**config.mk**
```make
export PLATFORM = ihp-sg13g2
export DESIGN_NAME = gon_ybus_ctrl_flat
export DESIGN_NICKNAME = d
export VERILOG_FILES = /design/src/rtl/gon_ybus_ctrl_if.sv /design/src/rtl/gon_ybus_ctrl.sv /design/src/flat_wrapper.sv
export SDC_FILE = /design/constraint.sdc
export NUM_CORES = 1
export LEC_CHECK = 0
export BUFFER_PORTS_ARGS = -buffer_cell sg13g2_buf_4
export CORE_UTILIZATION = 60
export CTS_CLUSTER_SIZE = 7
export DETAILED_ROUTE_END_ITERATION = 10
export PLACE_DENSITY = 0.83
export REMOVE_ABC_BUFFERS = 1
export SLEW_MARGIN = 30
export SYNTH_ARGS = -nofsm -noshare
export SYNTH_HDL_FRONTEND = slang
export SYNTH_SLANG_ARGS = --single-unit
```
**constraint.sdc**
```tcl
create_clock -name clk -period 2.4 [get_ports clk]
set_clock_uncertainty 0.15 [all_clocks]
set_input_delay 0.24 -clock clk [delete_from_list [all_inputs] [get_ports clk]]
set_output_delay 0.24 -clock clk [all_outputs]
set_load 0.02 [all_outputs]
```
**src/rtl/gon_ybus_ctrl_if.sv**
```systemverilog
// rtl/gon_ybus_ctrl_if.sv - packet input stream and X-bus row fan-out signals of the Y-bus controller
//
// Purpose: bundles the upstream packet handshake and the broadcast lines to
//          the per-row X-buses.
// Signals:
//   in_valid / in_ready           upstream packet handshake
//   in_row_tag, in_col_tag, in_data  packet fields
//   row_ready                     per-row ready from each X-bus
//   row_enable                    per-row one-cycle transfer enable
//   col_tag_out, data_out         column tag and payload broadcast to all rows
// Modports: slave = controller side, master = driver/observer side.
interface gon_ybus_ctrl_if #(
   parameter int DATA_WIDTH    = 64,
   parameter int ROW_TAG_WIDTH = 4,
   parameter int COL_TAG_WIDTH = 4,
   parameter int NUM_OF_ROWS   = 12
) ();
   logic                     in_valid;
   logic                     in_ready;
   logic [ROW_TAG_WIDTH-1:0] in_row_tag;
   logic [COL_TAG_WIDTH-1:0] in_col_tag;
   logic [DATA_WIDTH-1:0]    in_data;
   logic [NUM_OF_ROWS-1:0]   row_ready;
   logic [NUM_OF_ROWS-1:0]   row_enable;
   logic [COL_TAG_WIDTH-1:0] col_tag_out;
   logic [DATA_WIDTH-1:0]    data_out;

   modport slave (
      input  in_valid, in_row_tag, in_col_tag, in_data, row_ready,
      output in_ready, row_enable, col_tag_out, data_out
   );

   modport master (
      output in_valid, in_row_tag, in_col_tag, in_data, row_ready,
      input  in_ready, row_enable, col_tag_out, data_out
   );
endinterface

```
**src/rtl/gon_ybus_ctrl.sv**
```systemverilog
// rtl/gon_ybus_ctrl.sv - global-network Y-bus controller multicasting tagged packets to X-bus rows
//
// Purpose: buffers tagged packets in a small FIFO, then multicasts the head
//          packet to every row whose row_id matches its row tag. A head that
//          matches no row is dropped and counted.
// Ports:
//   clk         clock, rising edge
//   reset       synchronous active-low reset
//   bus         gon_ybus_ctrl_if.slave: packet input and X-bus fan-out
//   row_id      configured ID per row, sampled when a head is loaded
//   drop_count  saturating count of packets that matched no row
module gon_ybus_ctrl #(
   parameter int DATA_WIDTH    = 64,
   parameter int ROW_TAG_WIDTH = 4,
   parameter int COL_TAG_WIDTH = 4,
   parameter int NUM_OF_ROWS   = 12,
   parameter int FIFO_DEPTH    = 4
) (
   input  logic                                         clk,
   input  logic                                         reset,
   gon_ybus_ctrl_if.slave                               bus,
   input  logic [NUM_OF_ROWS-1:0][ROW_TAG_WIDTH-1:0]    row_id,
   output logic [7:0]                                   drop_count
);

   localparam int PTR_W = $clog2(FIFO_DEPTH);
   localparam int CNT_W = PTR_W + 1;

   typedef enum logic {EMPTY, HOLD} state_t;

   state_t state, next_state;

   logic [ROW_TAG_WIDTH-1:0] fifo_row  [FIFO_DEPTH];
   logic [COL_TAG_WIDTH-1:0] fifo_col  [FIFO_DEPTH];
   logic [DATA_WIDTH-1:0]    fifo_data [FIFO_DEPTH];
   logic [PTR_W-1:0]         wr_ptr, rd_ptr;
   logic [CNT_W-1:0]         count;

   logic [COL_TAG_WIDTH-1:0] head_col;
   logic [DATA_WIDTH-1:0]    head_data;
   logic [NUM_OF_ROWS-1:0]   head_mask;
   logic [NUM_OF_ROWS-1:0]   load_mask;

   logic full, not_empty, push, pop;
   logic release_head, do_drop, do_xfer;

   assign full      = (count == CNT_W'(FIFO_DEPTH));
   assign not_empty = (count != '0);
   // Ready depends on fullness only: a pop in the same cycle does not free a slot early.
   assign bus.in_ready = !full;
   assign push         = bus.in_valid && !full;

   // Outputs follow the head register and therefore keep their last value when empty.
   assign bus.col_tag_out = head_col;
   assign bus.data_out    = head_data;

   always_comb begin
      load_mask = '0;
      for (int i = 0; i < NUM_OF_ROWS; i++) begin
         load_mask[i] = (fifo_row[rd_ptr] == row_id[i]);
      end
   end

   always_ff @(posedge clk) begin
      if (!reset) begin
         state <= EMPTY;
      end else begin
         state <= next_state;
      end
   end

   always_comb begin
      next_state     = state;
      release_head   = 1'b0;
      do_drop        = 1'b0;
      do_xfer        = 1'b0;
      pop            = 1'b0;
      bus.row_enable = '0;
      case (state)
         EMPTY: begin
            pop = not_empty;
         end
         HOLD: begin
            if (head_mask == '0) begin
               do_drop      = 1'b1;
               release_head = 1'b1;
            end else if ((bus.row_ready & head_mask) == head_mask) begin
               // All targeted rows must be ready together; never a partial multicast.
               do_xfer        = 1'b1;
               release_head   = 1'b1;
               bus.row_enable = head_mask;
            end
            pop = release_head && not_empty;
         end
         default: ;
      endcase
      if (pop) begin
         next_state = HOLD;
      end else if (release_head) begin
         next_state = EMPTY;
      end
   end

   // Storage needs no reset: pointers and count alone define which entries are live.
   always_ff @(posedge clk) begin
      if (push) begin
         fifo_row[wr_ptr]  <= bus.in_row_tag;
         fifo_col[wr_ptr]  <= bus.in_col_tag;
         fifo_data[wr_ptr] <= bus.in_data;
      end
   end

   always_ff @(posedge clk) begin
      if (!reset) begin
         wr_ptr     <= '0;
         rd_ptr     <= '0;
         count      <= '0;
         head_col   <= '0;
         head_data  <= '0;
         head_mask  <= '0;
         drop_count <= '0;
      end else begin
         if (push) begin
            wr_ptr <= wr_ptr + PTR_W'(1);
         end
         if (pop) begin
            rd_ptr    <= rd_ptr + PTR_W'(1);
            head_col  <= fifo_col[rd_ptr];
            head_data <= fifo_data[rd_ptr];
            head_mask <= load_mask;
         end
         case ({push, pop})
            2'b10:   count <= count + CNT_W'(1);
            2'b01:   count <= count - CNT_W'(1);
            default: count <= count;
         endcase
         if (do_drop && drop_count != 8'hFF) begin
            drop_count <= drop_count + 8'd1;
         end
      end
   end

endmodule

```
**src/flat_wrapper.sv**
```systemverilog
// flat-port wrapper written by rule: the top's interface ports become plain ports
module gon_ybus_ctrl_flat 
#(
   parameter int DATA_WIDTH    = 64,
   parameter int ROW_TAG_WIDTH = 4,
   parameter int COL_TAG_WIDTH = 4,
   parameter int NUM_OF_ROWS   = 12,
   parameter int FIFO_DEPTH    = 4
)
  (clk, reset, row_id, drop_count, bus_in_valid, bus_in_row_tag, bus_in_col_tag, bus_in_data, bus_row_ready, bus_in_ready, bus_row_enable, bus_col_tag_out, bus_data_out);
  gon_ybus_ctrl_if #(.DATA_WIDTH(DATA_WIDTH), .ROW_TAG_WIDTH(ROW_TAG_WIDTH), .COL_TAG_WIDTH(COL_TAG_WIDTH), .NUM_OF_ROWS(NUM_OF_ROWS)) bus_i ();
  input  logic clk;
  input  logic reset;
  input  logic [NUM_OF_ROWS-1:0][ROW_TAG_WIDTH-1:0] row_id;
  output logic [7:0] drop_count;
  input wire logic [$bits(bus_i.in_valid)-1:0] bus_in_valid;
  input wire logic [$bits(bus_i.in_row_tag)-1:0] bus_in_row_tag;
  input wire logic [$bits(bus_i.in_col_tag)-1:0] bus_in_col_tag;
  input wire logic [$bits(bus_i.in_data)-1:0] bus_in_data;
  input wire logic [$bits(bus_i.row_ready)-1:0] bus_row_ready;
  output wire logic [$bits(bus_i.in_ready)-1:0] bus_in_ready;
  output wire logic [$bits(bus_i.row_enable)-1:0] bus_row_enable;
  output wire logic [$bits(bus_i.col_tag_out)-1:0] bus_col_tag_out;
  output wire logic [$bits(bus_i.data_out)-1:0] bus_data_out;
  assign bus_i.in_valid = bus_in_valid;
  assign bus_i.in_row_tag = bus_in_row_tag;
  assign bus_i.in_col_tag = bus_in_col_tag;
  assign bus_i.in_data = bus_in_data;
  assign bus_i.row_ready = bus_row_ready;
  assign bus_in_ready = bus_i.in_ready;
  assign bus_row_enable = bus_i.row_enable;
  assign bus_col_tag_out = bus_i.col_tag_out;
  assign bus_data_out = bus_i.data_out;
  gon_ybus_ctrl #(.DATA_WIDTH(DATA_WIDTH), .ROW_TAG_WIDTH(ROW_TAG_WIDTH), .COL_TAG_WIDTH(COL_TAG_WIDTH), .NUM_OF_ROWS(NUM_OF_ROWS), .FIFO_DEPTH(FIFO_DEPTH)) u_core (.clk(clk), .reset(reset), .bus(bus_i), .row_id(row_id), .drop_count(drop_count));
endmodule
```
**ihp-sg13g2_excerpts/config.mk**
```make
# Excerpt of ihp-sg13g2/config.mk
# A value set with ?= is a default, which the design's own settings replace.
export DONT_USE_CELLS += \
sg13g2_lgcp_1 \
sg13g2_sighold \
sg13g2_slgcp_1 \
sg13g2_dfrbp_2
export IO_PLACER_V ?= Metal2
export IO_PLACER_H ?= Metal3
export MIN_ROUTING_LAYER    ?= Metal2
export MAX_ROUTING_LAYER    ?= Metal5
```
**ihp-sg13g2_excerpts/tech.lef**
```lef
# Excerpt of ihp-sg13g2/lef/sg13g2_tech.lef
LAYER Metal2
  TYPE ROUTING ;
  DIRECTION VERTICAL ;
  PITCH 0.48 ;
  WIDTH 0.20 ;
END Metal2
LAYER Metal3
  TYPE ROUTING ;
  DIRECTION HORIZONTAL ;
  PITCH 0.42 ;
  WIDTH 0.20 ;
END Metal3
LAYER Metal4
  TYPE ROUTING ;
  DIRECTION VERTICAL ;
  PITCH 0.48 ;
  WIDTH 0.20 ;
END Metal4
LAYER Metal5
  TYPE ROUTING ;
  DIRECTION HORIZONTAL ;
  PITCH 0.42 ;
  WIDTH 0.20 ;
END Metal5
# Excerpt of ihp-sg13g2/lef/sg13g2_stdcell.lef
SITE CoreSite
  CLASS CORE ;
  SIZE 0.48 BY 3.78 ;
END CoreSite
```
**ihp-sg13g2_excerpts/setRC.tcl**
```tcl
# Excerpt of ihp-sg13g2/setRC.tcl
# kohm/um and pF/um, for estimates until the routed wires are extracted.
set_layer_rc -layer Metal2 -resistance 2.53519E-03 -capacitance 1.69121E-04
set_layer_rc -layer Metal3 -resistance 1.54329E-03 -capacitance 1.82832E-04
set_layer_rc -layer Metal4 -resistance 6.31424E-04 -capacitance 1.66454E-04
set_layer_rc -layer Metal5 -resistance 6.84051E-04 -capacitance 8.57431E-05
set_wire_rc -signal -resistance 2.07259E-03 -capacitance 1.73072E-04
set_wire_rc -clock -resistance 2.48603E-03 -capacitance 1.44812E-04
```
**ihp-sg13g2_excerpts/cells.lib**
```liberty
/* An excerpt, not the whole library; the values are those that the flow read. It holds, for a
   selection of cell families, the type with the most total area after synthesis (run 1). Some cells
   of the worst setup path after synthesis (run 1) are included. Delay tables are given for some
   arcs of that path, cut to the rows and columns near its slews and loads. The other tables are
   samples, cut to their first index points. Everything else is left out. */
/* ihp-sg13g2/lib/sg13g2_stdcell_typ_1p20V_25C.lib */
library (sg13g2_stdcell_typ_1p20V_25C) {
  delay_model : table_lookup;
  capacitive_load_unit (1,pf);
  leakage_power_unit : "1pW";
  time_unit : "1ns";
  voltage_unit : "1V";
  nom_temperature : 25;
  nom_voltage : 1.2;
  operating_conditions (sg13g2_stdcell_typ_1p20V_25C) {
    process : 1;
    temperature : 25;
    voltage : 1.2;
  }
  lu_table_template (TIMING_DELAY_7x7ds1) {
    variable_1 : input_net_transition;
    variable_2 : total_output_net_capacitance;
  }
  power_lut_template (passive_POWER_7x1ds1) {
    variable_1 : input_transition_time;
  }
  cell (sg13g2_a21oi_1) {
    area : 9.072;
    cell_leakage_power : 114.477;
    pin (Y) {
      direction : "output";
      function : "!((A1*A2)+B1)";
      max_capacitance : 0.3;
    }
    pin (A1) {
      direction : "input";
      capacitance : 0.00301392;
    }
    pin (A2) {
      direction : "input";
      capacitance : 0.00304949;
    }
    pin (B1) {
      direction : "input";
      capacitance : 0.00287829;
    }
  }
  cell (sg13g2_and2_1) {
    area : 9.072;
    pin (X) {
      direction : "output";
      function : "(A*B)";
      max_capacitance : 0.3;
      timing () {
        related_pin : "B";
        timing_sense : positive_unate;
        timing_type : combinational;
        cell_rise (TIMING_DELAY_7x7ds1) {
          index_1 ("0.0186, 0.0966");
          index_2 ("0.001, 0.0234");
          values ( \
            "0.0708644, 0.139707", \
            "0.101782, 0.171414" \
          );
        }
      }
    }
    pin (A) {
      direction : "input";
      capacitance : 0.00254256;
    }
    pin (B) {
      direction : "input";
      capacitance : 0.00253612;
    }
  }
  cell (sg13g2_buf_2) {
    area : 9.072;
    pin (X) {
      direction : "output";
      function : "A";
      max_capacitance : 0.6;
      timing () {
        related_pin : "A";
        timing_sense : positive_unate;
        timing_type : combinational;
        cell_rise (TIMING_DELAY_7x7ds1) {
          index_1 ("0.0186, 0.0966");
          index_2 ("0.001, 0.0468");
          values ( \
            "0.0560683, 0.126202", \
            "0.0935084, 0.164723" \
          );
        }
        cell_fall (TIMING_DELAY_7x7ds1) {
          index_1 ("0.0186, 0.0966, 0.174");
          index_2 ("0.001, 0.0468");
          values ( \
            "0.0610477, 0.122568", \
            "0.0973287, 0.160149", \
            "0.121182, 0.185907" \
          );
        }
      }
    }
    pin (A) {
      direction : "input";
      capacitance : 0.00261926;
    }
  }
  cell (sg13g2_dfrbpq_1) {
    area : 48.9888;
    cell_leakage_power : 510.516;
    pin (Q) {
      direction : "output";
      function : "IQ";
      max_capacitance : 0.3;
    }
    pin (CLK) {
      direction : "input";
      capacitance : 0.00276968;
      internal_power () {
        rise_power (passive_POWER_7x1ds1) {
          index_1 ("0.0186, 0.0966");
          values ( \
            "0.0110468, 0.0106605" \
          );
        }
      }
    }
    pin (D) {
      direction : "input";
      capacitance : 0.00141962;
    }
    pin (RESET_B) {
      direction : "input";
      capacitance : 0.00508666;
    }
    ff (IQ,IQN) {
      clear : "RESET_B'";
      clocked_on : "CLK";
      next_state : "D";
    }
  }
  cell (sg13g2_mux2_1) {
    area : 18.144;
    cell_leakage_power : 246.339;
    pin (X) {
      direction : "output";
      function : "(!S*A0)+(S*A1)";
      max_capacitance : 0.3;
    }
    pin (A0) {
      direction : "input";
      capacitance : 0.00278055;
    }
    pin (A1) {
      direction : "input";
      capacitance : 0.00288461;
    }
    pin (S) {
      direction : "input";
      capacitance : 0.00505031;
    }
  }
  cell (sg13g2_nand3_1) {
    area : 9.072;
    pin (Y) {
      direction : "output";
      function : "!(A*B*C)";
      max_capacitance : 0.3;
      timing () {
        related_pin : "C";
        timing_sense : negative_unate;
        timing_type : combinational;
        cell_fall (TIMING_DELAY_7x7ds1) {
          index_1 ("0.0186, 0.0966, 0.174");
          index_2 ("0.001, 0.0234, 0.039");
          values ( \
            "0.0571511, 0.192513, 0.285443", \
            "0.0828929, 0.223763, 0.317191", \
            "0.099889, 0.250183, 0.344842" \
          );
        }
      }
    }
    pin (A) {
      direction : "input";
      capacitance : 0.00287977;
    }
    pin (B) {
      direction : "input";
      capacitance : 0.00300949;
    }
    pin (C) {
      direction : "input";
      capacitance : 0.00297917;
    }
  }
  cell (sg13g2_nor2_1) {
    area : 7.2576;
    pin (Y) {
      direction : "output";
      function : "!(A+B)";
      max_capacitance : 0.3;
      timing () {
        related_pin : "B";
        timing_sense : negative_unate;
        timing_type : combinational;
        cell_rise (TIMING_DELAY_7x7ds1) {
          index_1 ("0.0186, 0.0966, 0.174");
          index_2 ("0.001, 0.0234");
          values ( \
            "0.0354437, 0.167884", \
            "0.0583183, 0.203188", \
            "0.0706742, 0.236449" \
          );
        }
      }
    }
    pin (A) {
      direction : "input";
      capacitance : 0.00304068;
    }
    pin (B) {
      direction : "input";
      capacitance : 0.00291906;
    }
  }
  cell (sg13g2_nor4_2) {
    area : 21.7728;
    pin (Y) {
      direction : "output";
      function : "!(A+B+C+D)";
      max_capacitance : 0.6;
      timing () {
        related_pin : "A";
        timing_sense : negative_unate;
        timing_type : combinational;
        cell_rise (TIMING_DELAY_7x7ds1) {
          index_1 ("0.0186, 0.0966");
          index_2 ("0.001, 0.0468, 0.078");
          values ( \
            "0.111204, 0.386114, 0.570494", \
            "0.13666, 0.41212, 0.597162" \
          );
        }
      }
    }
    pin (A) {
      direction : "input";
      capacitance : 0.00575888;
    }
    pin (B) {
      direction : "input";
      capacitance : 0.00571716;
    }
    pin (C) {
      direction : "input";
      capacitance : 0.00567206;
    }
    pin (D) {
      direction : "input";
      capacitance : 0.00553397;
    }
  }
  cell (sg13g2_o21ai_1) {
    area : 9.072;
    cell_leakage_power : 126.64;
    pin (Y) {
      direction : "output";
      function : "!((A1+A2)*B1)";
      max_capacitance : 0.3;
    }
    pin (A1) {
      direction : "input";
      capacitance : 0.00337155;
    }
    pin (A2) {
      direction : "input";
      capacitance : 0.0033406;
    }
    pin (B1) {
      direction : "input";
      capacitance : 0.00320963;
    }
  }
  cell (sg13g2_xnor2_1) {
    area : 14.5152;
    cell_leakage_power : 194.767;
    pin (Y) {
      direction : "output";
      function : "!(A^B)";
      max_capacitance : 0.3;
    }
    pin (A) {
      direction : "input";
      capacitance : 0.00562179;
    }
    pin (B) {
      direction : "input";
      capacitance : 0.00508831;
    }
  }
}
```
# Word-level counts from Yosys, hierarchy flattened
# Memories as Yosys holds them, arrays and structs flattened. A register that Yosys moved wholly into a read port is not among the register bits.
# Index checks and enable logic that the tools add are counted.
[classes] n_addsub=5 eq_ne=17 muxes=17 bitwise=2 reduce_logical=10
[ops] operator="4-bit equality test" n=12
[ops] operator="12-bit 2-to-1 mux" n=3
[ops] operator="12-bit bitwise AND" n=1
[ops] operator="12-bit equality test" n=1
[ops] operator="12-bit logical NOT" n=1
[ops] operator="1-bit 2-to-1 mux" n=10
[ops] operator="8-bit by 1-bit adder with 8-bit output (second input constant)" n=1
[ops] operator="8-bit inequality test (second input constant)" n=1
[ops] operator="3-bit one-hot mux with 2 select lines" n=1
[ops] operator="2-bit by 1-bit adder with 2-bit output (second input constant)" n=2
[ops] operator="2-bit 2-to-1 mux" n=2
[ops] operator="2-bit nonzero test" n=2
[ops] operator="3-bit by 1-bit adder with 3-bit output (second input constant)" n=1
[ops] operator="3-bit equality test (second input constant)" n=1
[ops] operator="1-bit logical AND" n=3
[ops] operator="1-bit logical NOT" n=3
[ops] operator="3-bit nonzero test" n=1
[ops] operator="3-bit by 1-bit subtractor with 3-bit output (second input constant)" n=1
[ops] operator="2-bit by 1-bit equality test with 1-bit output (second input constant)" n=1
[ops] operator="2-bit equality test (second input constant)" n=1
[ops] operator="1-bit one-hot mux with 2 select lines" n=1
[ops] operator="1-bit inverter" n=1
[word_totals] register_bits=28 ram_bits=288 input_bits=135 out_inout_bits=89 word_cells=60 mem_count=3
[memory_table] name="u_core.fifo_data" words=4 width=64 rd=1 rd_clocked_by_memory_dff=1 write_ports=1 line="gon_ybus_ctrl.sv:35" text="logic [DATA_WIDTH-1:0] fifo_data [FIFO_DEPTH];"
[memory_table] name="u_core.fifo_col" words=4 width=4 rd=1 rd_clocked_by_memory_dff=1 write_ports=1 line="gon_ybus_ctrl.sv:34" text="logic [COL_TAG_WIDTH-1:0] fifo_col [FIFO_DEPTH];"
[memory_table] name="u_core.fifo_row" words=4 width=4 rd=1 rd_clocked_by_memory_dff=1 write_ports=1 line="gon_ybus_ctrl.sv:33" text="logic [ROW_TAG_WIDTH-1:0] fifo_row [FIFO_DEPTH];"

# Logic depth before layout (Yosys ltp)
# Gate-level depths: netlist (run 1).
[logic_depth] depth_word=9 mapped_depth=9 depth_no_buf=5

# Worst setup path after synthesis (run 1)
# No wires, ideal clock.
[synth_path] path_kind="input to output" from="input bus_row_ready[11]" to="output bus_row_enable[0]" arrival_ps=1006 required_ps=2010 slack_ps=1004 stages=7 n_path_buf=2 cell_sequence="nor2b_1 -> nor4_2 -> nand3_1 -> buf_2 -> nor2_1 -> buf_2 -> and2_1"
[synth_between] elab_chain_cells=5
[synth_lines] element="from (decl)" line="flat_wrapper.sv:20" text="input wire logic [$bits(bus_i.row_ready)-1:0] bus_row_ready;"
[synth_lines] element="12-bit bitwise AND" line="gon_ybus_ctrl.sv:87" text="end else if ((bus.row_ready & head_mask) == head_mask) begin"
[synth_lines] element="12-bit equality test" line="gon_ybus_ctrl.sv:87"
[synth_lines] element="12-bit 2-to-1 mux" line="gon_ybus_ctrl.sv:87"
[synth_lines] element="12-bit 2-to-1 mux" line="gon_ybus_ctrl.sv:84" text="if (head_mask == '0) begin"
[synth_lines] element="12-bit 2-to-1 mux" line="gon_ybus_ctrl.sv:79" text="case (state)"
[synth_lines] element="to (decl)" line="flat_wrapper.sv:22" text="output wire logic [$bits(bus_i.row_enable)-1:0] bus_row_enable;"
# Every way passes these cells.

# Final worst setup path (run 1)
[layout_path] from="register u_core.head_mask[11]" to="output bus_row_enable[2]"
[layout_between] elab_chain_cells=5 elab_cells_between_ends=6 cone_classes="1 x eq/ne; 3 x mux; 1 x bitwise; 1 x reduce/logical"
[layout_lines] element="from (decl)" line="gon_ybus_ctrl.sv:41" text="logic [NUM_OF_ROWS-1:0] head_mask;"
[layout_lines] element="from (signal assigned)" line="gon_ybus_ctrl.sv:130" text="head_mask <= load_mask;"
[layout_lines] element="12-bit bitwise AND" line="gon_ybus_ctrl.sv:87"
[layout_lines] element="12-bit equality test" line="gon_ybus_ctrl.sv:87"
[layout_lines] element="12-bit 2-to-1 mux" line="gon_ybus_ctrl.sv:87"
[layout_lines] element="12-bit 2-to-1 mux (*)" line="gon_ybus_ctrl.sv:84"
[layout_lines] element="12-bit 2-to-1 mux (*)" line="gon_ybus_ctrl.sv:79"
# Mark *: on every way between the ends. The rest lies on a longest branch, timed or not.

# Cells and area after synthesis (run 1), for the excerpt's cell types
[synth_cell_usage] cell_type="dfrbpq_1" n=386 area_um2=18909.7
[synth_cell_usage] cell_type="mux2_1" n=290 area_um2=5261.8
[synth_cell_usage] cell_type="xnor2_1" n=54 area_um2=783.8
[synth_cell_usage] cell_type="o21ai_1" n=83 area_um2=753.0
[synth_cell_usage] cell_type="a21oi_1" n=76 area_um2=689.5
[synth_cell_usage] cell_type="nand3_1" n=74 area_um2=671.3
[synth_cell_usage] cell_type="buf_2" n=48 area_um2=435.5
[synth_cell_usage] cell_type="and2_1" n=16 area_um2=145.2
[synth_cell_usage] cell_type="nor2_1" n=14 area_um2=101.6
[synth_cell_usage] cell_type="nor4_2" n=4 area_um2=87.1
[synth_cell_usage] cell_type="other types (21)" n=221 area_um2=4242.1
[synth_cell_usage] cell_type="total" n=1266 area_um2=32080.4

# Slew, load and delay along the worst setup path after synthesis (run 1)
# No wires, ideal clock.
[synth_path_start] path_kind="input to output" port_arrival_ns=0.2400
[synth_path_arcs] cell_type="nor2b_1" arc="A -> Y" edges="rise -> fall" input_slew_ns=0.0000 fanout=1 load_cap_pF=0.0058 arc_delay_ns=0.0267 out_arrival_ns=0.2667
[synth_path_arcs] cell_type="nor4_2" arc="A -> Y" edges="fall -> rise" input_slew_ns=0.0327 fanout=4 load_cap_pF=0.0119 arc_delay_ns=0.1812 out_arrival_ns=0.4479
[synth_path_arcs] cell_type="nand3_1" arc="C -> Y" edges="rise -> fall" input_slew_ns=0.1612 fanout=1 load_cap_pF=0.0026 arc_delay_ns=0.1075 out_arrival_ns=0.5555
[synth_path_arcs] cell_type="buf_2" arc="A -> X" edges="fall -> fall" input_slew_ns=0.0701 fanout=8 load_cap_pF=0.0227 arc_delay_ns=0.1145 out_arrival_ns=0.6700
[synth_path_arcs] cell_type="nor2_1" arc="B -> Y" edges="fall -> rise" input_slew_ns=0.0483 fanout=2 load_cap_pF=0.0052 arc_delay_ns=0.0702 out_arrival_ns=0.7401
[synth_path_arcs] cell_type="buf_2" arc="A -> X" edges="rise -> rise" input_slew_ns=0.0668 fanout=10 load_cap_pF=0.0259 arc_delay_ns=0.1177 out_arrival_ns=0.8578
[synth_path_arcs] cell_type="and2_1" arc="B -> X" edges="rise -> rise" input_slew_ns=0.0646 fanout=1 load_cap_pF=0.0200 arc_delay_ns=0.1479 out_arrival_ns=1.0057
[synth_path_end] arrival_ns=1.0057 required_ns=2.0100 slack_ns=1.0043

==> impl_metrics.py, run 1 <==
metrics = {
    "timing": {
        "period_share": 0.884,
        "fmax_mhz": 471,
        "slew_headroom": 0.796,
        "drv_fanout": 0,
        "tightest_slew_ns": 0.512,
        "hold_viol_final": 0,
        "drv_slew": 0,
        "timing.hold.ws_ns": 0.0244,
        "rsz0062_at_grt": "false",
        "min_period_ns": 2.12,
        "setup_viol_count_final": 0,
    },
    "placement": {
        "port-buffer-count": 223,
        "post-place-cells": 1915,
        "dpl_cell_area_um2": 38200,
        "hpwlAfterDp_um": 46600,
        "gp_congestion": 0.504,
    },
    "cts": {
        "clk_path_buf_depth": 3,
        "htree_num_levels": 3,
        "cts_buffers": 65,
        "cts_root_buf": "buf_8",
        "clk_latency_ns": 0.33,
        "cts_tree": "done",
        "cts-resized-gates": 0,
        "clkTransAtPathRegs_ns": 0.03,
        "cts.sinks": 386,
    },
    "run_status": {
        "status": "completed",
    },
    "worst_setup_path": {
        "critPathTopFamily": "simple AND/OR/NAND/NOR gates",
        "crit_path_end_kind": "output pin",
        "critPathSlowestCell": "nor4_2",
        "cp-startpoint": "u_core.head_mask[11]",
        "arrival_ns": 1.73,
        "critical_path_class": "reg2out",
        "crit-reg2reg-launch": "u_core.head_mask[11]",
        "max_stage_delay_ns": 0.26,
        "worstPathCellList": "nor2b_1, nor4_2, nand3_1, nor2_1, buf_1, and2_1, buf_4",
        "worst-path-buf-inv": 2,
        "startpoint_type": "flip-flop",
        "crit_required_ns": 2.01,
        "crit_fanout": 8,
    },
    "floorplan": {
        "chipHeight_um": 266,
        "core_um2": 52400,
        "die_w_um": 266,
        "boundaryPins": 224,
        "taps": 0,
        "start_util": 0.613,
        "die_area_um2": 70900,
        "rows": 60,
    },
    "worst_hold_path": {
        "hp-start": "row_id[3]",
        "hold_path_class": "in2reg",
    },
    "synthesis": {
        "synth_area_per_cell_um2": 25.3,
        "synthCells": 1266,
        "synth_warnings": 1,
        "synth_area_leaders": "dfrbpq_1 59%, mux2_1 16%, mux4_1 8.6%",
        "yosys.area.top_type": "dfrbpq_1",
        "synth_cell_types": 31,
        "yosysTopAreaCellShare": 0.589,
        "yosys_register_bits": 386,
        "syn_area_um2": 32100,
        "yosysSeqAreaShare": 0.589,
    },
    "final_layout": {
        "fill_cells": 1762,
        "fin_cells": 2057,
        "postLayoutCellArea_um2": 42200,
        "diodes": 0,
        "layout.nets": 2192,
        "drive_above_1_share": 0.156,
        "final_util": 0.806,
        "area_growth_pct": 31.5,
    },
    "drt": {
        "vias": 12000,
        "drt-total-wl_um": 62300,
        "first_pass_iters": 5,
        "vias_per_cell": 5.83,
        "ant_nets": 0,
        "drc": 0,
        "wire_per_inst_um": 30.3,
        "dr.first_iter.drc_count": 575,
    },
    "power": {
        "finalPower_mw": 23.5,
        "power.density_nw_per_um2": 556,
        "p_leak_nw": 1020,
        "irDropWorstVdd_uv": 6710,
    },
    "global_routing": {
        "grt.total_usage": 0.112,
        "grt-busiest-layer": "Metal2",
        "use_metal2": 0.281,
        "gr-usage-metal3": 0.177,
        "grt_pass1_vias": 12900,
        "grt_pass1_wl_um": 94000,
        "grt_antenna_before_repair": 0,
        "overflow": 0,
        "grt_max_degree": 9,
        "gr-usage-metal4": 0.00146,
    },
    "flow_run": {
        "maxCapViolations": 0,
    },
}
-- worst register-to-register path, stage delays in order (launching register included) --
cell	delay [ns]
dfrbpq_1	0.21
nor2b_1	0.10
nor4_2	0.26
nand4_1	0.51
buf_2	0.27
buf_1	0.18
nand3_1	0.08
a21oi_1	0.08
-- sequential cells by signal (all words and copies together) (netlist names), named ones only --
register	flops
u_core.fifo_data	256
u_core.bus.data_out	64
u_core.fifo_col	16
u_core.fifo_row	16
u_core.head_mask	12
u_core.drop_count	8
u_core.bus.col_tag_out	4
u_core.count	3
u_core.rd_ptr	2
u_core.wr_ptr	2
u_core.state	1
-- cells in the mapped netlist (all sizes together) --
cell type  number
xnor2          54
nor2b          13
mux4           72
o21ai          83
a221oi          1
nor3            6
dfrbpq        386
nand2b          4
nand3b          1
and2           16
inv             8
tiehi           1
mux2          290
buf           106
nor2           15
a21oi          77
nand4          30
and3            3
or2             2
and4            2
a21o            2
nor4           12
nand3          74
nand2           8
-- report_power, final --
part | switching [mW] | total [mW] | internal, mW
registers | 0.744 | 11.9 | 11.1
clock network | 1.88 | 5.58 | 3.70
logic | 2.98 | 6.03 | 3.05
total | 5.60 | 23.5 | 17.9
-- cell type report --
type	instances	area (um2)	share of cell area
Sequential cell	386	18900	0.448
Inverter	8	43.5	0.00103
Clock buffer	66	2800	0.0663
Timing Repair Buffer	445	5560	0.132
Tie cell	386	2800	0.0664
Multi-Input combinational cell	765	12100	0.286
Clock inverter	1	5.44	0.000129
-- final timing paths --
kind                                                end  slack [ns]  depth (start not counted)
worst max-delay path                  bus_row_enable[2]        0.28                          7
worst max register to register  u_core.bus.data_out[40]        0.42                          7
worst min-delay path                u_core.head_mask[0]        0.02                          4
worst min register to register  u_core.bus.data_out[18]        0.15                          2
-- metrics by stage --
| step | TNS [ns] | worst slack (ns) |
|---|---|---|
| 3_3_place_gp | 0 | 0.511 |
| 5_1_grt | 0 | 0.144 |
| 3_5_place_dp | 0 | 0.437 |
| 2_1_floorplan | -271.68 | -1.00 |
| 4_1_cts | 0 | 0.185 |
| 6_report | 0 | 0.279 |
-- what timing repair did --
item / in CTS / in global routing
hold buffers: 73 / 0
endpoints found under the hold margin: 289 / 0
setup buffers: 0 / 2
endpoints found under the setup margin: 0 / 8
-- cells by family (layout without fill, tap and decap cells) --
family	Yosys count	in the layout	synth area share
xor+xnor	54	54	0.0244
mux	362	362	0.250
simple gates	186	186	0.0561
compound gates	163	163	0.0467
buf+inv	114	520	0.0336
other cells	1	386	0.000226
flops	386	386	0.589
-- layout by cell type, fill, tap and decap left out, types with 14 or more instances in the layout --
| cell type | count |
|---|---|
| nor2_1 | 14 |
| tiehi | 386 |
| buf_16 | 57 |
| buf_2 | 25 |
| nand4_1 | 30 |
| buf_1 | 124 |
| o21ai_1 | 83 |
| mux4_1 | 72 |
| xnor2_1 | 54 |
| and2_1 | 16 |
| dfrbpq_1 | 386 |
| mux2_1 | 290 |
| a21oi_1 | 76 |
| nand3_1 | 74 |
| dlygate4sd3_1 | 73 |
| buf_4 | 223 |
-- per-layer routing --
metal	wire, um	vias to the layer above	share of wire
Metal5	38	-	0.00061
Metal4	1220	6	0.020
Metal3	27400	200	0.44
Metal2	33600	5531	0.54
Metal1	-	6255	-
No activity file was read; power rests on OpenSTA's default activity.
==> run 2: changes to the inputs <==
HOLD_SLACK_MARGIN = 0.1   (was not set)
==> run 2 against run 1 <==
Net effect:
- count of clock-buffer cells in the layout did not move
- non-clock buffer count rose by 25
- largest cell class unchanged
- setup slack got worse by 0.016 ns
==> impl_metrics.py, run 2 (synthesis gave the netlist of run 1 again) <==
metrics = {
    "run_status": {
        "status": "completed",
    },
    "drt": {
        "ant_nets": 0,
        "first_pass_iters": 5,
        "dr.first_iter.drc_count": 545,
        "drt-total-wl_um": 63200,
        "drc": 0,
        "vias": 12100,
        "wire_per_inst_um": 30.4,
        "vias_per_cell": 5.80,
    },
    "worst_setup_path": {
        "worstPathCellList": "nor2b_1, nor4_2, nand3_1, nor2_1, buf_1, and2_1, buf_4",
        "crit_fanout": 8,
        "arrival_ns": 1.75,
        "crit_path_end_kind": "output pin",
        "critical_path_class": "reg2out",
        "critPathSlowestCell": "nor4_2",
        "worst-path-buf-inv": 2,
        "crit_required_ns": 2.01,
        "critPathTopFamily": "simple AND/OR/NAND/NOR gates",
        "max_stage_delay_ns": 0.25,
        "startpoint_type": "flip-flop",
    },
    "timing": {
        "drv_slew": 0,
        "fmax_mhz": 468,
        "timing.hold.ws_ns": 0.155,
        "tightest_slew_ns": 0.515,
        "timing.final.ws_setup_ns": 0.263,
        "finalSetupTns_ns": 0,
        "period_share": 0.890,
        "min_period_ns": 2.14,
        "setup_viol_count_final": 0,
        "slew_headroom": 0.794,
        "hold_viol_final": 0,
        "drv_fanout": 0,
        "rsz0062_at_grt": "false",
    },
    "global_routing": {
        "gr-usage-metal4": 0.00128,
        "grt_pass1_vias": 13000,
        "grt_pass1_wl_um": 95300,
        "grt_max_degree": 9,
        "use_metal2": 0.287,
        "overflow": 0,
        "grt-busiest-layer": "Metal2",
        "gr-usage-metal3": 0.178,
        "grt.total_usage": 0.114,
        "grt_antenna_before_repair": 0,
    },
    "power": {
        "p_leak_nw": 1000,
        "finalPower_mw": 23.6,
        "power.density_nw_per_um2": 554,
        "irDropWorstVdd_uv": 6710,
    },
    "final_layout": {
        "layout.nets": 2217,
        "drive_above_1_share": 0.154,
        "diodes": 0,
        "fill_cells": 1725,
        "regMostFlops": "u_core.fifo_data",
        "final_cell_mix": "386 x dfrbpq_1, 386 x tiehi, 290 x mux2_1",
        "largest_reg_flops": 256,
        "area_growth_pct": 32.8,
    },
    "placement": {
        "port-buffer-count": 223,
        "place_worst_setup_slack_ns": 0.437,
        "gp_congestion": 0.504,
        "hpwlAfterDp_um": 46600,
    },
    "cts": {
        "cts_root_buf": "buf_8",
        "cts.sinks": 386,
        "clkTransAtPathRegs_ns": 0.02,
        "cts-resized-gates": 0,
        "cts_tree": "done",
        "cts_buffers": 65,
        "clk_path_buf_depth": 3,
        "clk_latency_ns": 0.33,
        "htree_num_levels": 3,
    },
    "floorplan": {
        "taps": 0,
        "rows": 60,
        "die_area_um2": 70900,
        "chipHeight_um": 266,
        "boundaryPins": 224,
        "start_util": 0.613,
        "die_w_um": 266,
        "core_um2": 52400,
    },
    "flow_run": {
        "maxCapViolations": 0,
    },
    "worst_hold_path": {
        "hold_path_class": "reg2reg",
    },
}
run 2: cell count changes in the layout (fill, tap and decap cells not counted), sizes merged:
cell	previous run	this run
dlygate4sd3	73	98
run 2: path summary, 6_finish.rpt:
check	from	end	slack, ns	cells after the start
setup / recovery	u_core.head_mask[1]	bus_row_enable[0]	0.26	7
setup reg to reg	flip-flop	u_core.head_mask[2]	0.40	6
hold reg to reg	u_core.bus.data_out[18]	u_core.bus.data_out[18]	0.15	2
hold / removal	u_core.bus.data_out[18]	u_core.bus.data_out[18]	0.15	2
run 2: repair_timing:
item | CTS | global route
setup buffers | 0 | 2
setup endpoints to repair | 0 | 8
hold endpoints to repair | 306 | 0
hold buffers | 98 | 0
run 2: metal layers:
metal / part of all wire / routed length, um
Metal4: 0.014 / 889
Metal2: 0.55 / 34700
Metal3: 0.44 / 27600
Metal5: 0.00011 / 7
run 2: metrics by stage:
step                      std cells  instance area, um2   util
after floorplan                1545               33800      -
after global placement         1915               38200  0.729
after detailed placement       1915               38200  0.729
after CTS                      2080               42600  0.813
after global routing           2082               42600  0.814
final                          2082               42600  0.814
run 2: worst reg2reg max path: stages, from the launching register on:
cell	delay, ns
dfrbpq_1	0.30
mux4_1	0.38
buf_1	0.24
xnor2_1	0.13
nand4_1	0.14
dlygate4sd3_1	0.43
o21ai_1	0.09
run 2: final cells by class:
cell class | instances | area [um2] | area share
Clock buffer | 66 | 2800 | 0.0657
Sequential cell | 386 | 18900 | 0.444
Timing Repair Buffer | 470 | 5960 | 0.140
Multi-Input combinational cell | 765 | 12100 | 0.284
Clock inverter | 1 | 5.44 | 0.000128
Tie cell | 386 | 2800 | 0.0657
Inverter | 8 | 43.5 | 0.00102
run 2: power by group:
| part | internal (mW) | total, mW | switching (mW) |
|---|---|---|---|
| Sequential | 11.1 | 11.9 | 0.747 |
| Clock | 3.70 | 5.58 | 1.88 |
| Combinational | 3.12 | 6.13 | 3.01 |
==> run 3: changes to the inputs <==
ABC_AREA = 1   (was not set)
PLACE_DENSITY = 0.82   (was 0.83)
==> run 3 against run 2 <==
Net effect:
- non-clock buffer count rose by 60
- core utilization fell by 2.3 points
- clock power barely moved
- critical path depth rose by 2
- combinational power fell by 7.7%
- critical path type is now reg2reg
- largest cell class unchanged
==> impl_metrics.py, run 3 <==
metrics = {
    "run_status": {
        "status": "completed",
    },
    "cts": {
        "cts-resized-gates": 0,
        "clkTransAtPathRegs_ns": 0.03,
        "cts_root_buf": "buf_8",
        "htree_num_levels": 3,
        "clk_path_buf_depth": 3,
        "clk_latency_ns": 0.34,
        "cts_buffers": 65,
        "cts.sinks": 386,
        "cts_tree": "done",
    },
    "final_layout": {
        "drive_above_1_share": 0.142,
        "largest_reg_flops": 256,
        "final_cell_mix": "439 x o21ai_1, 386 x dfrbpq_1, 386 x tiehi",
        "area_growth_pct": 30.6,
        "seqCellArea_um2": 18900,
        "fill_cells": 2139,
        "fin_cells": 2766,
        "layout_commonest_cell": "o21ai_1",
        "multi_input_area_um2": 11600,
        "regMostFlops": "u_core.fifo_data",
        "diodes": 0,
        "layout.nets": 2901,
    },
    "synthesis": {
        "syn_area_um2": 33400,
        "synth_warnings": 1,
        "yosysSeqAreaShare": 0.566,
        "synthCells": 1921,
        "yosys.area.top_type": "dfrbpq_1",
        "synth_area_leaders": "dfrbpq_1 57%, o21ai_1 12%, nand2_1 7.1%",
        "synth_cell_types": 30,
        "ys_top_cells_by_count": "439 x o21ai_1, 386 x dfrbpq_1, 327 x nand2_1",
        "synth.most_common_cell": "o21ai_1",
        "synth_area_per_cell_um2": 17.4,
        "synth_flop_cell": "dfrbpq_1",
        "yosys_register_bits": 386,
        "yosysTopAreaCellShare": 0.566,
    },
    "power": {
        "p_leak_nw": 1080,
        "power.density_nw_per_um2": 541,
        "irDropWorstVdd_uv": 11000,
    },
    "drt": {
        "vias_per_cell": 5.57,
        "first_pass_iters": 5,
        "drt-total-wl_um": 67900,
        "wire_per_inst_um": 24.5,
        "ant_nets": 0,
        "drc": 0,
        "vias": 15400,
        "dr.first_iter.drc_count": 689,
    },
    "timing": {
        "drv_slew": 0,
        "tightest_slew_ns": 0.497,
        "period_share": 0.886,
        "setup_viol_count_final": 0,
        "timing.final.ws_setup_ns": 0.274,
        "rsz0062_at_grt": "false",
        "fmax_mhz": 470,
        "slew_headroom": 0.802,
        "finalSetupTns_ns": 0,
        "min_period_ns": 2.13,
        "hold_viol_final": 0,
        "drv_fanout": 0,
        "timing.hold.ws_ns": 0.137,
    },
    "floorplan": {
        "chipHeight_um": 271,
        "boundaryPins": 224,
        "die_area_um2": 73400,
        "start_util": 0.606,
        "core_um2": 55100,
        "die_w_um": 271,
        "taps": 0,
        "rows": 62,
    },
    "placement": {
        "place_worst_setup_slack_ns": 0.523,
        "gp_congestion": 0.493,
        "hpwlAfterDp_um": 50000,
        "port-buffer-count": 223,
        "post-place-cells": 2601,
    },
    "global_routing": {
        "grt_antenna_before_repair": 0,
        "grt_pass1_vias": 15600,
        "grt_max_degree": 9,
        "grt.total_usage": 0.119,
        "grt_pass1_wl_um": 106000,
        "overflow": 0,
    },
    "worst_setup_path": {
        "crit_path_end_kind": "flip-flop",
        "crit_required_ns": 2.45,
        "r2r-end": "u_core.head_mask[7]",
        "crit_fanout": 8,
        "rrSetupSlack_ns": 0.27,
        "critical_path_class": "reg2reg",
        "arrival_ns": 2.17,
        "ff2ff_path_depth": 9,
        "startpoint_type": "flip-flop",
    },
    "worst_hold_path": {
        "holdPathEnd": "u_core.fifo_data[1][29]",
        "hold_path_depth": 2,
        "hold_path_class": "reg2reg",
        "hp-start": "u_core.fifo_data[1][29]",
    },
    "flow_run": {
        "maxCapViolations": 0,
    },
}
## run 3: cell count changes after synthesis, moves of 52 or more
cell and delta:
a21oi_1 +111, inv_1 +158, mux2_1 -222, mux4_1 -72
nand2_1 +319, nand3_1 -52, o21ai_1 +356
## run 3: final cells by class
| type | instances | share of cell area |
|---|---|---|
| Clock buffer | 66 | 0.0642 |
| Clock inverter | 1 | 0.000125 |
| Inverter | 177 | 0.0230 |
| Multi-Input combinational cell | 1220 | 0.267 |
| Sequential cell | 386 | 0.434 |
| Tie cell | 386 | 0.0643 |
| Timing Repair Buffer | 530 | 0.148 |
## run 3: worst max-delay path, stage by stage (launching register included)
cell and delay, ns:
dfrbpq_1 0.26, buf_1 0.15, a21oi_1 0.08, o21ai_1 0.05, nand2_1 0.23, buf_1 0.26
xor2_1 0.15, nand4_1 0.13, dlygate4sd3_1 0.44, a21oi_1 0.09
## run 3: per-stage QoR
step | area, um2 | utilization | power [mW]
after detailed placement | 39200 | 0.711 | 17.8
after CTS | 43600 | 0.791 | 23.5
after global routing | 43600 | 0.791 | 24.5
after floorplan | 34300 | - | 15.8
after global placement | 39200 | 0.711 | 17.5
final | 43600 | 0.791 | 23.6
## run 3: power by group
part	internal [mW]	switching [mW]
sequential	11.5	0.826
combinational	2.41	3.25
clock	3.70	1.89
total	17.6	5.96
## run 3: cell families after synthesis
family,after synthesis,share of synthesized area
AOI/OAI and AO/OA,669,0.189
other,1,0.000217
and+or+nand+nor,435,0.102
buffers and inverters,314,0.0850
xor gates and xnor gates,48,0.0209
muxes,68,0.0370
DFF,386,0.566
## run 3: worst max path at each step
stage | startpoint | end | slack, ns
6_report | flip-flop | u_core.head_mask[7] | 0.27
5_1_grt | flip-flop | u_core.head_mask[7] | 0.15
4_1_cts | flip-flop | u_core.head_mask[0] | 0.40
3_5_place_dp | u_core.count[0] | u_core.fifo_data[0][34] | 0.52
3_3_place_gp | u_core.count[0] | u_core.fifo_data[0][34] | 0.58
2_1_floorplan | u_core.count[0] | u_core.fifo_col[0][0] | -1.46
## run 3: repair_timing
| item | CTS | global route |
|---|---|---|
| setup buffers | 0 | 0 |
| hold buffers | 98 | 0 |
| endpoints found under the hold margin | 312 | 0 |
## run 3: routing by layer
layer / wire (um) / track usage / up-vias
Metal3: 28900 / 0.182 / 328
Metal4: 1960 / 0.00152 / 0
Metal2: 37100 / 0.305 / 7070
Metal1: - / - / 8016
Metal5: 0 / 0 / -
